### src/rtl/dmem_port_arbiter.sv
// dmem_port_arbiter
//   Shares one single-port data memory between two masters: port 0 (the
//   processor) and port 1 (the debug/loader engine). Arbitration is
//   round-robin with a bounded burst. Each read word is steered back to the
//   master that issued the read.
//
//   Ports
//     clock, reset            rising-edge clock, asynchronous active-low reset
//     req*/we*/addr*/wdata*   per-master request; held stable until granted
//     gnt*                    1-cycle pulse in the cycle the access reaches dmem
//     rvalid*/rdata*          read return, one cycle after a read grant
//                             (rdata is 0 whenever rvalid is low)
//     address_dmem/data/wren  dmem request pins; address/data hold their
//                             last driven value in cycles with no grant
//     q_dmem                  dmem read data, valid one cycle after a read
module dmem_port_arbiter #(
    parameter int ADDR_W    = 12,
    parameter int DATA_W    = 32,
    parameter int MAX_BURST = 4
) (
    input  logic              clock,
    input  logic              reset,
    input  logic              req0,
    input  logic              req1,
    input  logic              we0,
    input  logic              we1,
    input  logic [ADDR_W-1:0] addr0,
    input  logic [ADDR_W-1:0] addr1,
    input  logic [DATA_W-1:0] wdata0,
    input  logic [DATA_W-1:0] wdata1,
    output logic              gnt0,
    output logic              gnt1,
    output logic              rvalid0,
    output logic              rvalid1,
    output logic [DATA_W-1:0] rdata0,
    output logic [DATA_W-1:0] rdata1,
    output logic [ADDR_W-1:0] address_dmem,
    output logic [DATA_W-1:0] data,
    output logic              wren,
    input  logic [DATA_W-1:0] q_dmem
);

    typedef enum logic [1:0] {
        ST_IDLE = 2'd0,
        ST_OWN0 = 2'd1,
        ST_OWN1 = 2'd2
    } state_t;

    localparam logic [3:0] MAX_CNT = 4'(MAX_BURST);
    localparam logic [3:0] CNT_ONE = 4'd1;

    state_t            state_r, state_nxt_s;
    logic              last_r, last_nxt_s;
    logic [3:0]        cnt_r, cnt_nxt_s;
    logic              grant_s;
    logic              win_s;
    logic              own_s;
    logic              own_req_s;
    logic              oth_req_s;
    logic              gnt_en_s;
    logic [ADDR_W-1:0] win_addr_s;
    logic [DATA_W-1:0] win_data_s;
    logic              win_we_s;
    logic [ADDR_W-1:0] addr_hold_r;
    logic [DATA_W-1:0] data_hold_r;
    logic              rd_valid_r;
    logic              rd_tag_r;

    // Arbitration: next owner, burst counter and round-robin pointer.
    always_comb begin
        state_nxt_s = state_r;
        last_nxt_s  = last_r;
        cnt_nxt_s   = cnt_r;
        grant_s     = 1'b0;
        win_s       = 1'b0;
        own_s       = (state_r == ST_OWN1);
        own_req_s   = own_s ? req1 : req0;
        oth_req_s   = own_s ? req0 : req1;
        case (state_r)
            ST_IDLE: begin
                if (req0 && req1) begin
                    grant_s = 1'b1;
                    win_s   = ~last_r;
                end else if (req0) begin
                    grant_s = 1'b1;
                    win_s   = 1'b0;
                end else if (req1) begin
                    grant_s = 1'b1;
                    win_s   = 1'b1;
                end else begin
                    grant_s = 1'b0;
                end
                if (grant_s) begin
                    state_nxt_s = win_s ? ST_OWN1 : ST_OWN0;
                    cnt_nxt_s   = CNT_ONE;
                end else begin
                    cnt_nxt_s   = 4'd0;
                end
            end
            ST_OWN0, ST_OWN1: begin
                if (own_req_s) begin
                    if (!oth_req_s) begin
                        // Uncontested: keep the port, counter saturates.
                        grant_s   = 1'b1;
                        win_s     = own_s;
                        cnt_nxt_s = (cnt_r < MAX_CNT) ? (cnt_r + CNT_ONE) : cnt_r;
                    end else if (cnt_r < MAX_CNT) begin
                        grant_s   = 1'b1;
                        win_s     = own_s;
                        cnt_nxt_s = cnt_r + CNT_ONE;
                    end else begin
                        // Burst exhausted with the other port waiting: hand over.
                        grant_s     = 1'b1;
                        win_s       = ~own_s;
                        state_nxt_s = own_s ? ST_OWN0 : ST_OWN1;
                        last_nxt_s  = own_s;
                        cnt_nxt_s   = CNT_ONE;
                    end
                end else if (oth_req_s) begin
                    grant_s     = 1'b1;
                    win_s       = ~own_s;
                    state_nxt_s = own_s ? ST_OWN0 : ST_OWN1;
                    cnt_nxt_s   = CNT_ONE;
                end else begin
                    state_nxt_s = ST_IDLE;
                    cnt_nxt_s   = 4'd0;
                end
            end
            default: begin
                state_nxt_s = ST_IDLE;
                cnt_nxt_s   = 4'd0;
            end
        endcase
    end

    // No grant can reach the pins while reset is held, even with requests up.
    assign gnt_en_s   = grant_s & reset;
    assign win_addr_s = win_s ? addr1  : addr0;
    assign win_data_s = win_s ? wdata1 : wdata0;
    assign win_we_s   = win_s ? we1    : we0;

    assign gnt0         = gnt_en_s & ~win_s;
    assign gnt1         = gnt_en_s & win_s;
    assign wren         = gnt_en_s & win_we_s;
    assign address_dmem = gnt_en_s ? win_addr_s : addr_hold_r;
    assign data         = gnt_en_s ? win_data_s : data_hold_r;

    assign rvalid0 = rd_valid_r & ~rd_tag_r;
    assign rvalid1 = rd_valid_r & rd_tag_r;
    assign rdata0  = rvalid0 ? q_dmem : {DATA_W{1'b0}};
    assign rdata1  = rvalid1 ? q_dmem : {DATA_W{1'b0}};

    // Arbiter state, held dmem pin values and the one-deep read tag.
    always_ff @(posedge clock or negedge reset) begin
        if (!reset) begin
            state_r     <= ST_IDLE;
            last_r      <= 1'b1;
            cnt_r       <= 4'd0;
            addr_hold_r <= {ADDR_W{1'b0}};
            data_hold_r <= {DATA_W{1'b0}};
            rd_valid_r  <= 1'b0;
            rd_tag_r    <= 1'b0;
        end else begin
            state_r    <= state_nxt_s;
            last_r     <= last_nxt_s;
            cnt_r      <= cnt_nxt_s;
            // Retagged every cycle, so a write right after a read cannot
            // clobber the pending return: the tag is consumed the same cycle.
            rd_valid_r <= gnt_en_s & ~win_we_s;
            rd_tag_r   <= win_s;
            if (gnt_en_s) begin
                addr_hold_r <= win_addr_s;
                data_hold_r <= win_data_s;
            end else begin
                addr_hold_r <= addr_hold_r;
                data_hold_r <= data_hold_r;
            end
        end
    end

endmodule

### config.mk
export PLATFORM = ihp-sg13g2
export DESIGN_NAME = dmem_port_arbiter
export DESIGN_NICKNAME = d
export VERILOG_FILES = /design/src/rtl/dmem_port_arbiter.sv
export SDC_FILE = /design/constraint.sdc
export NUM_CORES = 1
export LEC_CHECK = 0
export ABC_AREA = 1
export ABC_CLOCK_PERIOD_IN_PS = 1050
export BUFFER_PORTS_ARGS = -buffer_cell sg13g2_buf_2
export CORE_AREA = 20 20 135 138
export CTS_BUF_LIST = sg13g2_buf_2 sg13g2_buf_4 sg13g2_buf_8
export DETAILED_ROUTE_END_ITERATION = 6
export DIE_AREA = 0 0 155 158
export GPL_TIMING_DRIVEN = 1
export PLACE_DENSITY = 0.81
export RECOVER_POWER = 50
export REMOVE_ABC_BUFFERS = 1
export SLEW_MARGIN = 10
export SYNTH_ARGS = -nofsm -noshare
export SYNTH_HDL_FRONTEND = slang
export SYNTH_SLANG_ARGS = --single-unit
### constraint.sdc
create_clock -name clock -period 1.05 [get_ports clock]
set_input_delay 0.1575 -clock clock [delete_from_list [all_inputs] [get_ports clock]]
set_output_delay 0.1575 -clock clock [all_outputs]
set_load 0.005 [all_outputs]
### ihp-sg13g2_excerpts/config.mk
# Some lines of ihp-sg13g2/config.mk
# A value set with ?= is a default, which the design's own settings replace.
export DONT_USE_CELLS += \
sg13g2_lgcp_1 \
sg13g2_sighold \
sg13g2_slgcp_1 \
sg13g2_dfrbp_2
export IO_PLACER_V ?= Metal2
export IO_PLACER_H ?= Metal3
export MIN_ROUTING_LAYER    ?= Metal2
export MAX_ROUTING_LAYER    ?= Metal5
### ihp-sg13g2_excerpts/tech.lef
# Some lines of ihp-sg13g2/lef/sg13g2_tech.lef
LAYER Metal1
  TYPE ROUTING ;
  DIRECTION HORIZONTAL ;
  PITCH 0.42 ;
  WIDTH 0.16 ;
END Metal1
LAYER Metal2
  TYPE ROUTING ;
  DIRECTION VERTICAL ;
  PITCH 0.48 ;
  WIDTH 0.20 ;
END Metal2
LAYER Metal3
  TYPE ROUTING ;
  DIRECTION HORIZONTAL ;
  PITCH 0.42 ;
  WIDTH 0.20 ;
END Metal3
LAYER Metal4
  TYPE ROUTING ;
  DIRECTION VERTICAL ;
  PITCH 0.48 ;
  WIDTH 0.20 ;
END Metal4
LAYER Metal5
  TYPE ROUTING ;
  DIRECTION HORIZONTAL ;
  PITCH 0.42 ;
  WIDTH 0.20 ;
END Metal5
# Some lines of ihp-sg13g2/lef/sg13g2_stdcell.lef
SITE CoreSite
  CLASS CORE ;
  SIZE 0.48 BY 3.78 ;
END CoreSite
### ihp-sg13g2_excerpts/setRC.tcl
# Some lines of ihp-sg13g2/setRC.tcl
# Resistance in kohm and capacitance in pF, per um of wire. Final timing uses extracted values instead.
set_layer_rc -layer Metal2 -resistance 2.53519E-03 -capacitance 1.69121E-04
set_layer_rc -layer Metal3 -resistance 1.54329E-03 -capacitance 1.82832E-04
set_layer_rc -layer Metal4 -resistance 6.31424E-04 -capacitance 1.66454E-04
set_layer_rc -layer Metal5 -resistance 6.84051E-04 -capacitance 8.57431E-05
set_wire_rc -signal -resistance 2.07259E-03 -capacitance 1.73072E-04
set_wire_rc -clock -resistance 2.48603E-03 -capacitance 1.44812E-04
### ihp-sg13g2_excerpts/cells.lib
/* Excerpt of the cell library that the flow read, with its values unchanged. Cells: for some kinds
   of gate, the type with the most instances after synthesis of run 1. It also covers part of the
   worst setup path after layout of run 1. Some of that path's arcs have their delay table, with
   only the index points near the path's slews and loads. The other tables are samples, cut to their
   first index points. Everything else is left out. */
/* ihp-sg13g2/lib/sg13g2_stdcell_typ_1p20V_25C.lib */
library (sg13g2_stdcell_typ_1p20V_25C) {
  delay_model : table_lookup;
  capacitive_load_unit (1,pf);
  leakage_power_unit : "1pW";
  time_unit : "1ns";
  voltage_unit : "1V";
  nom_temperature : 25;
  nom_voltage : 1.2;
  operating_conditions (sg13g2_stdcell_typ_1p20V_25C) {
    process : 1;
    temperature : 25;
    voltage : 1.2;
  }
  lu_table_template (TIMING_DELAY_7x7ds1) {
    variable_1 : input_net_transition;
    variable_2 : total_output_net_capacitance;
  }
  power_lut_template (passive_POWER_7x1ds1) {
    variable_1 : input_transition_time;
  }
  cell (sg13g2_buf_1) {
    area : 7.2576;
    pin (X) {
      direction : "output";
      function : "A";
      max_capacitance : 0.3;
      timing () {
        related_pin : "A";
        timing_sense : positive_unate;
        timing_type : combinational;
        cell_rise (TIMING_DELAY_7x7ds1) {
          index_1 ("0.0186, 0.0966, 0.174, 0.3294");
          index_2 ("0.001, 0.0234");
          values ( \
            "0.0497009, 0.115315", \
            "0.0829743, 0.149228", \
            "0.103788, 0.170779", \
            "0.132908, 0.202704" \
          );
        }
      }
    }
    pin (A) {
      direction : "input";
      capacitance : 0.00226339;
    }
  }
  cell (sg13g2_dfrbpq_1) {
    area : 48.9888;
    cell_leakage_power : 510.516;
    pin (Q) {
      direction : "output";
      function : "IQ";
      max_capacitance : 0.3;
    }
    pin (CLK) {
      direction : "input";
      capacitance : 0.00276968;
      internal_power () {
        rise_power (passive_POWER_7x1ds1) {
          index_1 ("0.0186, 0.0966");
          values ( \
            "0.0110468, 0.0106605" \
          );
        }
      }
    }
    pin (D) {
      direction : "input";
      capacitance : 0.00141962;
    }
    pin (RESET_B) {
      direction : "input";
      capacitance : 0.00508666;
    }
    ff (IQ,IQN) {
      clear : "RESET_B'";
      clocked_on : "CLK";
      next_state : "D";
    }
  }
  cell (sg13g2_dfrbpq_2) {
    area : 50.8032;
    pin (Q) {
      direction : "output";
      function : "IQ";
      max_capacitance : 0.6;
      timing () {
        related_pin : "CLK";
        timing_sense : non_unate;
        timing_type : rising_edge;
        cell_rise (TIMING_DELAY_7x7ds1) {
          index_1 ("0.0186, 0.0966");
          index_2 ("0.001, 0.0468");
          values ( \
            "0.167479, 0.239245", \
            "0.205028, 0.276785" \
          );
        }
      }
    }
    pin (CLK) {
      direction : "input";
      capacitance : 0.00277906;
    }
    pin (D) {
      direction : "input";
      capacitance : 0.00142328;
    }
    pin (RESET_B) {
      direction : "input";
      capacitance : 0.00513072;
    }
    ff (IQ,IQN) {
      clear : "RESET_B'";
      clocked_on : "CLK";
      next_state : "D";
    }
  }
  cell (sg13g2_inv_1) {
    area : 5.4432;
    cell_leakage_power : 63.0032;
    pin (Y) {
      direction : "output";
      function : "!(A)";
      max_capacitance : 0.3;
    }
    pin (A) {
      direction : "input";
      capacitance : 0.00286745;
    }
  }
  cell (sg13g2_inv_2) {
    area : 7.2576;
    pin (Y) {
      direction : "output";
      function : "!(A)";
      max_capacitance : 0.6;
      timing () {
        related_pin : "A";
        timing_sense : negative_unate;
        timing_type : combinational;
        cell_fall (TIMING_DELAY_7x7ds1) {
          index_1 ("0.0186, 0.0966");
          index_2 ("0.001, 0.0468");
          values ( \
            "0.0173028, 0.0716669", \
            "0.0342181, 0.117249" \
          );
        }
      }
    }
    pin (A) {
      direction : "input";
      capacitance : 0.00567488;
    }
  }
  cell (sg13g2_nand3_1) {
    area : 9.072;
    cell_leakage_power : 87.1848;
    pin (Y) {
      direction : "output";
      function : "!(A*B*C)";
      max_capacitance : 0.3;
      timing () {
        related_pin : "B";
        timing_sense : negative_unate;
        timing_type : combinational;
        cell_rise (TIMING_DELAY_7x7ds1) {
          index_1 ("0.0186, 0.0966");
          index_2 ("0.001, 0.0234");
          values ( \
            "0.0295372, 0.0930953", \
            "0.057047, 0.136423" \
          );
        }
      }
    }
    pin (A) {
      direction : "input";
      capacitance : 0.00287977;
    }
    pin (B) {
      direction : "input";
      capacitance : 0.00300949;
    }
    pin (C) {
      direction : "input";
      capacitance : 0.00297917;
    }
  }
  cell (sg13g2_nor2_1) {
    area : 7.2576;
    cell_leakage_power : 82.9235;
    pin (Y) {
      direction : "output";
      function : "!(A+B)";
      max_capacitance : 0.3;
    }
    pin (A) {
      direction : "input";
      capacitance : 0.00304068;
    }
    pin (B) {
      direction : "input";
      capacitance : 0.00291906;
    }
  }
  cell (sg13g2_o21ai_1) {
    area : 9.072;
    pin (Y) {
      direction : "output";
      function : "!((A1+A2)*B1)";
      max_capacitance : 0.3;
      timing () {
        related_pin : "A2";
        timing_sense : negative_unate;
        timing_type : combinational;
        cell_rise (TIMING_DELAY_7x7ds1) {
          index_1 ("0.0186, 0.0966");
          index_2 ("0.001, 0.0234, 0.039");
          values ( \
            "0.0584838, 0.216364, 0.323736", \
            "0.0878974, 0.251992, 0.359716" \
          );
        }
      }
    }
    pin (A1) {
      direction : "input";
      capacitance : 0.00337155;
    }
    pin (A2) {
      direction : "input";
      capacitance : 0.0033406;
    }
    pin (B1) {
      direction : "input";
      capacitance : 0.00320963;
    }
  }
}
# Word level (Yosys, flattened, before mapping)
# Cells that the tools add are included.
dict set report totals {
  regBits 53
  input_bits 126
}
dict set report classes {
  addsub 1
  n_lt_le_gt_ge 1
  eq_ne 6
  muxes 39
  n_bitwise 13
  reduce_logical 5
}
# operator count
set ops {}
lappend ops {{$mux 32} 4}
lappend ops {{$mux 12} 2}
lappend ops {{$mux 1} 18}
lappend ops {{$mux 4} 4}
lappend ops {{$mux 2} 7}
lappend ops {{$pmux 4 s2} 1}
lappend ops {{$and 1x1->1} 7}
lappend ops {{$ne 3x3->1 const B} 2}
lappend ops {{$not 1->1} 6}
lappend ops {{$add 4x1->4 const B} 1}
lappend ops {{$lt 4x3->1 const B} 1}
lappend ops {{$ne 4x4->1 const B} 1}
lappend ops {{$pmux 1 s2} 2}
lappend ops {{$pmux 2 s2} 1}
lappend ops {{$reduce_and 4->1} 1}
lappend ops {{$reduce_and 3->1} 1}
lappend ops {{$eq 2x1->1 const B} 1}
lappend ops {{$eq 2x2->1 const B} 1}
lappend ops {{$logic_not 2->1} 1}
lappend ops {{$ne 2x2->1 const B} 1}
lappend ops {{$reduce_or 2->1} 1}
lappend ops {{$logic_and 1x1->1} 1}

# Depth between registers and ports, before layout
# Gate-level depths: netlist of run 1.
dict set report logic_depth {
  depth_word 9
  depth_mapped 11
  depth_no_buf 10
}

# Least setup slack after synthesis of run 1
# Ideal clock, no wire load.
dict set report synth_path {
  kind {register -> output}
  start {reg state_r[0]}
  end {out address_dmem[0]}
  arrival_ps 832
  slack_ps 61
  stages_incl_launch_ff 10
  n_path_buf 3
  path_cell_list {dfrbpq_1 inv_1 o21ai_1 nor2b_2 buf_8 inv_4 buf_8 buf_4 nand2_1 nand3_1}
}
dict set report synth_between {
  elab_chain_len 8
  elab_cells_between_ends 18
}
# item line_no
set synth_rtl {}
lappend synth_rtl {{from (decl)} 52} ;# state_t state_r, state_nxt_s;
lappend synth_rtl {{from (signal assigned)} 164} ;# state_r <= state_nxt_s;
lappend synth_rtl {{$eq 2x2->1} {76, 79}}
lappend synth_rtl {{$not 1->1} {114, 121}}
lappend synth_rtl {{$mux 1} 107} ;# end else if (cnt_r < MAX_CNT) begin
lappend synth_rtl {{$mux 1} 102} ;# if (!oth_req_s) begin
lappend synth_rtl {{$mux 1} 101} ;# if (own_req_s) begin
lappend synth_rtl {{$pmux 1 s2} 79} ;# case (state_r)
lappend synth_rtl {{$mux 12} 138} ;# assign win_addr_s = win_s ? addr1 : addr0;
lappend synth_rtl {{$mux 12 *} --}
lappend synth_rtl {{to (decl)} 37} ;# output logic [ADDR_W-1:0] address_dmem,
# Every way passes the cells marked *; elsewhere a longest branch is shown, timed or not.

# Worst setup path in the final report of run 1
dict set report layout_path {
  start {reg state_r[0]}
  end {reg cnt_r[0]}
}
dict set report layout_between {
  elab_chain_len 5
  elab_cells_between_ends 11
}
# item line_no
set layout_rtl {}
lappend layout_rtl {{$eq 2x2->1} {76, 79}}
lappend layout_rtl {{$mux 1} 78} ;# oth_req_s = own_s ? req0 : req1;
lappend layout_rtl {{$mux 1 / $mux 4 (equally long branches)} {119, 102}}
lappend layout_rtl {{$mux 4} 101}
lappend layout_rtl {{$pmux 4 s2} 79}
lappend layout_rtl {{to (signal assigned)} 166} ;# cnt_r <= cnt_nxt_s;
lappend layout_rtl {{to (decl)} 54} ;# logic [3:0] cnt_r, cnt_nxt_s;
# Parallel ways exist; a longest one is shown, timed or not.
# A chain may end at the register's enable or synchronous reset.

# Use of the excerpt's cells after synthesis of run 1
# lib_cell count area_um2
set synth_cell_usage {}
lappend synth_cell_usage {nand3_1 93 843.7}
lappend synth_cell_usage {nor2_1 74 537.1}
lappend synth_cell_usage {dfrbpq_1 53 2596.4}
lappend synth_cell_usage {inv_1 42 228.6}
lappend synth_cell_usage {buf_1 11 79.8}
lappend synth_cell_usage {o21ai_1 8 72.6}
lappend synth_cell_usage {inv_2 1 7.3}
lappend synth_cell_usage {{other types (14)} 145 1473.3}
lappend synth_cell_usage {{all cells} 427 5838.7}

# Worst setup path after layout of run 1, arc by arc
# With extracted wires. A load is pins plus wire; the timer also models wire resistance, so a delay can differ from the table's value at that load.
dict set report layout_launch {
  kind {register -> register}
  launch_clock_arrival_ns 0.2295
}
# lib_cell pins edges wire_delay_in_ns in_slew_ns load_pF arc_delay_ns
set layout_path_arcs {}
lappend layout_path_arcs {dfrbpq_2 {CLK to Q} {rise to rise} 0.0000 0.0492 0.0231 0.2168}
lappend layout_path_arcs {inv_2 {A to Y} {rise to fall} 0.0001 0.0587 0.0127 0.0436}
lappend layout_path_arcs {o21ai_1 {A2 to Y} {fall to rise} 0.0002 0.0313 0.0125 0.1446}
lappend layout_path_arcs {buf_1 {A to X} {rise to rise} 0.0001 0.1529 0.0032 0.1048}
lappend layout_path_arcs {buf_1 {A to X} {rise to rise} 0.0000 0.0286 0.0055 0.0671}
lappend layout_path_arcs {buf_1 {A to X} {rise to rise} 0.0001 0.0318 0.0037 0.0632}
lappend layout_path_arcs {buf_1 {A to X} {rise to rise} 0.0000 0.0252 0.0063 0.0681}
lappend layout_path_arcs {buf_1 {A to X} {rise to rise} 0.0001 0.0349 0.0048 0.0678}
lappend layout_path_arcs {buf_1 {A to X} {rise to rise} 0.0001 0.0294 0.0033 0.0611}
lappend layout_path_arcs {buf_1 {A to X} {rise to rise} 0.0000 0.0238 0.0071 0.0697}
lappend layout_path_arcs {buf_1 {A to X} {rise to rise} 0.0001 0.0377 0.0050 0.0694}
lappend layout_path_arcs {buf_1 {A to X} {rise to rise} 0.0001 0.0301 0.0050 0.0664}
lappend layout_path_arcs {buf_1 {A to X} {rise to rise} 0.0001 0.0302 0.0048 0.0659}
lappend layout_path_arcs {buf_1 {A to X} {rise to rise} 0.0001 0.0295 0.0051 0.0663}
lappend layout_path_arcs {buf_1 {A to X} {rise to rise} 0.0001 0.0303 0.0034 0.0617}
lappend layout_path_arcs {buf_1 {A to X} {rise to rise} 0.0000 0.0241 0.0071 0.0700}
lappend layout_path_arcs {inv_1 {A to Y} {rise to fall} 0.0001 0.0379 0.0045 0.0338}
lappend layout_path_arcs {nand3_1 {B to Y} {fall to rise} 0.0000 0.0232 0.0062 0.0460}
lappend layout_path_arcs {o21ai_1 {B1 to Y} {rise to fall} 0.0001 0.0486 0.0028 0.0468}
dict set report layout_capture {
  arrival_ns 1.6640
  t_required_ns 1.1677
  slack_ns -0.4963
}

==> impl_metrics.tcl, run 1 <==
set metrics [dict create \
    grt_first_pass_wirelength_mm 31.69 \
    period_needed_ns 1.546 \
    rsz0062_at_grt "yes" \
    cp_slowest_cell "dfrbpq_2" \
    cts_tree "built" \
    gp_congestion 0.6501 \
    dr.pass1.iters 4 \
    crit_arrival_ns 1.66 \
    num_vias 4629 \
    dp_slack_ns -0.2309 \
    route.metal3.wl_mm 11.35 \
    die_h_um 158 \
    slew_viol_final 0 \
    crit_chain "inv_2, o21ai_1, buf_1, buf_1, buf_1, buf_1, buf_1, buf_1, buf_1, buf_1, buf_1, buf_1, buf_1, buf_1, buf_1, inv_1, nand3_1, o21ai_1" \
    synth_most_common_cell "nand3_1" \
    wl_per_cell_um 28.81 \
    clk_pin_slew_worst_paths_ns 0.05 \
    cp_common_cell "buf_1" \
    syn_to_final_growth_pct 74.92 \
    endpoint_kind "flop" \
    ys_ff_latch 53 \
    grt_pass1_vias 4320 \
    synth.distinct_cells 21 \
    required_ns 1.17 \
    first_iter_violations 285 \
    seq_power_share_pct 41.9 \
    synth_xor_area_share_pct 0 \
    cp_max_fo 4 \
    cts_hold_buf 0 \
    max_stage_delay_ns 0.22 \
    worstMarginPinSlew_ns 0.2288 \
    ctsHtreeMaxLevel 3 \
    fp.dieArea_um2 24490 \
    fin_crit_sh_pct 147.3 \
    grt_max_degree 9 \
    seq_area_frac_synth_pct 44.47 \
    synth_area_um2 5839 \
    cp_num_buf_inv 15 \
    grt_use_total_pct 11.77 \
    antenna_found_initial 0 \
    viasPerCell 5.708 \
    path_delay_family "buffers and inverters" \
    clockPowerShare_pct 7.6 \
    fillCellCount 513 \
    gr-total-overflow 0 \
    fin_ws_ns -0.4963 \
    top_level_ports 239 \
    wl_metal2_mm 10.59 \
    start_kind "flop" \
    cts_buffers 9 \
    power_mw 10.04 \
    comb_power_share_pct 50.5 \
    drv_cap 0 \
    relSlewSlack_pct 90.87 \
    violations "setup timing" \
    port_buffers 238 \
    drc_errors 0 \
    clock_sinks 53 \
    core.rowCount 30 \
    synth.area.mux_share_pct 0 \
    clock_latency_ns 0.23 \
    yosysTopAreaCellShare_pct 44.47 \
    worstHoldPathType "input port to flop" \
    p_per_area_nw_per_um2 982.7 \
    drive_above_1_share_pct 50.92 \
    synth_commonest_cells "nand3_1 (93), nor2_1 (74), nand2_1 (59)" \
    power_switching_mw 2.942 \
    final_nets 936 \
    p_leak_nw 282.4 \
    synth_top_cell_by_area "dfrbpq_1" \
    setup_viol 156 \
    synth_comb_area_leader "simple AND/OR/NAND/NOR gates" \
    synth_top_cells_by_area "dfrbpq_1 (44%), nand3_1 (14%), nor2_1 (9.2%)" \
    clock_path_buffers 2 \
    hold_viol 0 \
    routed-wl-metal4_mm 1.419 \
    initial_utilization_pct 44.88 \
    synth_compound_area_share_pct 2.268 \
    path_class "flop to flop" \
    timing.fmax_ghz 0.6467 \
    routed_wl_mm 23.36 \
    internal_power_mw 7.095 \
    drtAntennaViolNets 0 \
    avgSynthCellArea_um2 13.67 \
    cts_root_buf "buf_4" \
    clock_skew_ns 0.007238 \
    core_um2 13010 \
    drv_fanout 0 \
    antenna_cells 0 \
    dpl.hpwl_mm 17.05 \
    yosysWarningCount 1 \
    die_w_um 155 \
    ys.flop_type "dfrbpq_1" \
    yosys.area_share.simple_pct 40.86 \
    peakVddDrop_v 0.01487 \
    num_tap_cells 0 \
    p_sw_share_pct 29.31 \
    status "finished, violations left" \
    synthCells 427 \
]
## per-layer routing
metal / track usage, % / up-vias / share of wire (%)
Metal5: 0 / - / 0.021
Metal4: 0.1938 / 2 / 6.1
Metal3: 19.71 / 255 / 49
Metal2: 28.29 / 2130 / 45
Metal1: - / 2242 / -
## worst min-delay path, stage by stage
cell     delay [ns]
buf_2          0.06
nand3_1        0.04
nand3_1        0.08
## power groups by stage
stage,registers (mW),logic (mW),clock network [mW]
6_report,4.21,5.07,0.765
5_1_grt,4.26,5.40,0.848
4_1_cts,4.20,4.42,0.784
3_5_place_dp,4.23,3.68,0
3_3_place_gp,4.20,3.58,0
2_1_floorplan,4.17,1.36,0
## per-stage QoR
step	hold WS (ns)	instances	util [%]	setup TNS, ns	instance area, um2
global route	0.1200	811	78.51	-42.61	10210
floorplan	0.2545	391	-	-87.07	5372
global placement	0.2755	739	66.88	-8.351	8700
detailed placement	0.2839	739	66.88	-12.84	8700
finish	0.1395	811	78.51	-29.19	10210
CTS	0.1234	800	73.84	-22.64	9605
## logic make-up (layout without fill, tap and decap cells)
family / count (synthesis) / in the layout
AND/OR/NAND/NOR: 279 / 279
buffers and inverters: 81 / 465
flip-flops: 53 / 53
AO/OA/AOI/OAI: 14 / 14
## registers in the layout, summed over array words and instances, names as in the netlist
signal       count
addr_hold_r     12
cnt_r            4
data_hold_r     32
last_r           1
rd_tag_r         1
rd_valid_r       1
state_r          2
## worst paths after layout
path / start / endpoint / slack (ns) / cells after the start
worst max-delay path: state_r[0] / cnt_r[0] / -0.50 / 18
worst min-delay path: wdata1[16] / data_hold_r[16] / 0.14 / 3
worst max register to register: state_r[0] / cnt_r[0] / -0.50 / 18
worst min register to register: cnt_r[1] / cnt_r[1] / 0.30 / 2
max in group asynchronous: reset / data_hold_r[0] / 0.16 / 4
min in group asynchronous: reset / addr_hold_r[10] / 0.33 / 2
## final cells by class
class                      count  area [um2]  share of cell area, %
clock buffer                   9       130.6                  1.279
sequential                    53        2605                  25.51
timing repair buffer         408        4391                  42.99
inverter                      45       279.4                  2.736
multi-input combinational    293        2791                  27.32
clock inverter                 3       16.33                 0.1599
## repair_timing
item / in CTS / in global routing
pin swaps: 9 / 18
setup buffers: 60 / 34
endpoints found under the setup margin: 151 / 162
gates resized for setup: 69 / 100
hold endpoints to repair: 0 / 0
## placed cells by master (no fill, tap or decap)
cell type | Yosys | final
buf_2 | 9 | 258
buf_1 | 11 | 96
nand3_1 | 93 | 93
nor2_2 | 1 | 63
nand2_1 | 59 | 51
dfrbpq_1 | 53 | 48
nand4_1 | 44 | 44
inv_1 | 42 | 41
buf_8 | 8 | 39
buf_4 | 8 | 17
nor2_1 | 74 | 12
nand2_2 | 3 | 11
o21ai_1 | 8 | 8
buf_16 | 0 | 7
dfrbpq_2 | 0 | 5
inv_4 | 2 | 3
inv_2 | 1 | 3
nor2b_2 | 1 | 3
a21oi_1 | 5 | 3
a21oi_2 | 0 | 2
nand2b_1 | 1 | 1
nand2b_2 | 1 | 1
inv_8 | 0 | 1
a221oi_1 | 1 | 1
No activity file was read; power rests on OpenSTA's default activity.
==> inputs of run 2 (changes only) <==
Settings changed: CORE_AREA 20 20 135 138 to 18 18 133 136, DIE_AREA 0 0 155 158 to 0 0 151 154, SETUP_SLACK_MARGIN from default to 0.2.
==> run 2 against run 1 <==
  * Largest power group unchanged
  * The run still ends with setup timing unresolved
  * Worst hold slack got worse by 0.0085 ns
  * Highest routed layer unchanged
  * Register-to-register slack better by 0.02 ns
  * First-iteration DRC count grew 33%
==> impl_metrics.tcl, run 2 (same netlist as run 1, synthesis figures left out) <==
set metrics [dict create \
    dp.cells 740 \
    period_needed_ns 1.523 \
    cp_max_fo 7 \
    drc_errors 0 \
    grt_max_degree 9 \
    routed-wl-metal4_mm 1.437 \
    status "finished, violations left" \
    relSlewSlack_pct 90.11 \
    routed_wl_mm 24.81 \
    largest_reg_flops 32 \
    required_ns 0.89 \
    slew_viol_final 0 \
    crit_arrival_ns 1.37 \
    gr-total-overflow 0 \
    clk_pin_slew_worst_paths_ns 0.05 \
    layout_common_cells "buf_2 (259), buf_1 (113), nand3_1 (93)" \
    hold_viol 0 \
    clock_skew_ns 0.008092 \
    endpoint_kind "output pin" \
    worstHoldPathType "input port to flop" \
    wl_metal2_mm 11.88 \
    viasPerCell 5.882 \
    core.rowCount 30 \
    antenna_found_initial 0 \
    drive_above_1_share_pct 51.49 \
    drv_cap 0 \
    fin_ws_ns -0.4725 \
    die_h_um 154 \
    timing.fmax_ghz 0.6568 \
    wl_per_cell_um 29.64 \
    cts_buffers 9 \
    route.metal3.wl_mm 11.44 \
    clock_sinks 53 \
    cts_hold_buf 0 \
    port_buffers 238 \
    fillCellCount 478 \
    grt_first_pass_wirelength_mm 33.61 \
    first_iter_violations 378 \
    start_kind "flop" \
    max_flop_register "data_hold_r" \
    core_um2 13010 \
    cts_root_buf "buf_4" \
    rsz0062_at_grt "yes" \
    drv_fanout 0 \
    reg2regPathDepth 15 \
    violations "setup timing" \
    syn_to_final_growth_pct 83.34 \
    num_tap_cells 0 \
    gp_congestion 0.6618 \
    peakVddDrop_v 0.009332 \
    dpl.hpwl_mm 17.14 \
    final_nets 962 \
    p_per_area_nw_per_um2 973.4 \
    endpoint "address_dmem[9]" \
    r2r_end "cnt_r[1]" \
    dr.pass1.iters 5 \
    path_class "flop to output pin" \
    top_regs "data_hold_r: 32 flops, addr_hold_r: 12 flops, cnt_r: 4 flops" \
    r2r_slack_ns -0.47 \
    startpoint "cnt_r[2]" \
    post-route-util_pct 82.29 \
    initial_utilization_pct 44.88 \
    stdcell_count 837 \
    fp.dieArea_um2 23250 \
    top_level_ports 239 \
    worstMarginPinSlew_ns 0.2479 \
    die_w_um 151 \
    min_from "wdata1[31]" \
    ctsHtreeMaxLevel 3 \
    num_vias 4923 \
    p_leak_nw 263.5 \
    drtAntennaViolNets 0 \
    setup_viol 162 \
    cts_tree "built" \
    r2r-start "state_r[0]" \
    grt_use_total_pct 12.83 \
    clock_path_buffers 2 \
    antenna_cells 0 \
    power_mw 10.42 \
    fin_crit_sh_pct 145.0 \
    grt_pass1_vias 4556 \
    clock_latency_ns 0.24 \
    final_common_cell "buf_2" \
]
[run 2: worst min-delay path by stage]
stage	cells after the start	endpoint	slack, ns
final	3	data_hold_r[31]	0.13
after global routing	3	data_hold_r[31]	0.12
after CTS	3	addr_hold_r[2]	0.12
after detailed placement	2	cnt_r[1]	0.28
after global placement	2	cnt_r[1]	0.28
after floorplan	0	addr_hold_r[0]	0.25
[run 2: cell type report]
type                       instances  area [um2]  area share, %
multi-input combinational        293        2812          26.27
sequential                        53        2607          24.36
clock inverter                     3       16.33         0.1525
inverter                          45       281.2          2.627
timing repair buffer             434        4857          45.37
clock buffer                       9       130.6          1.220
[run 2: where the power goes]
group / switching (mW) / internal (mW)
sequential: 0.214 / 4.01
clock: 0.444 / 0.325
combinational: 2.47 / 2.95
[run 2: stage by stage]
step	worst slack (ns)	area (um2)	setup TNS (ns)	hold slack (ns)
floorplan	-0.9528	5372	-87.07	0.2545
global placement	-0.1321	8809	-5.166	0.2824
detailed placement	-0.1941	8809	-8.304	0.2815
CTS	-0.3935	10110	-20.69	0.1232
global route	-0.5807	10710	-45.56	0.1191
finish	-0.4725	10710	-31.93	0.1310
[run 2: worst max-delay path, stage by stage, from the launching register on]
cell and delay (ns):
dfrbpq_2 0.20, nor2_2 0.07, nand2_2 0.06, nand2b_1 0.06, nand2_2 0.05, nand2_2 0.07, nand2_2 0.11, buf_8 0.13
buf_1 0.08, nand3_1 0.05, nand3_1 0.12, buf_2 0.12
[run 2: layer usage]
metal	part of all wire [%]	vias to the layer above	track usage, %
Metal5	0.21	-	0
Metal1	-	2290	-
Metal3	46	284	20.59
Metal4	5.8	6	0
Metal2	48	2343	31.76
[run 2: what timing repair did]
item / 4_1_cts / 5_1_grt
setup buffers: 52 / 33
resized for setup: 145 / 43
endpoints found under the setup margin: 164 / 167
pin swaps: 13 / 15
gates cloned: 0 / 0
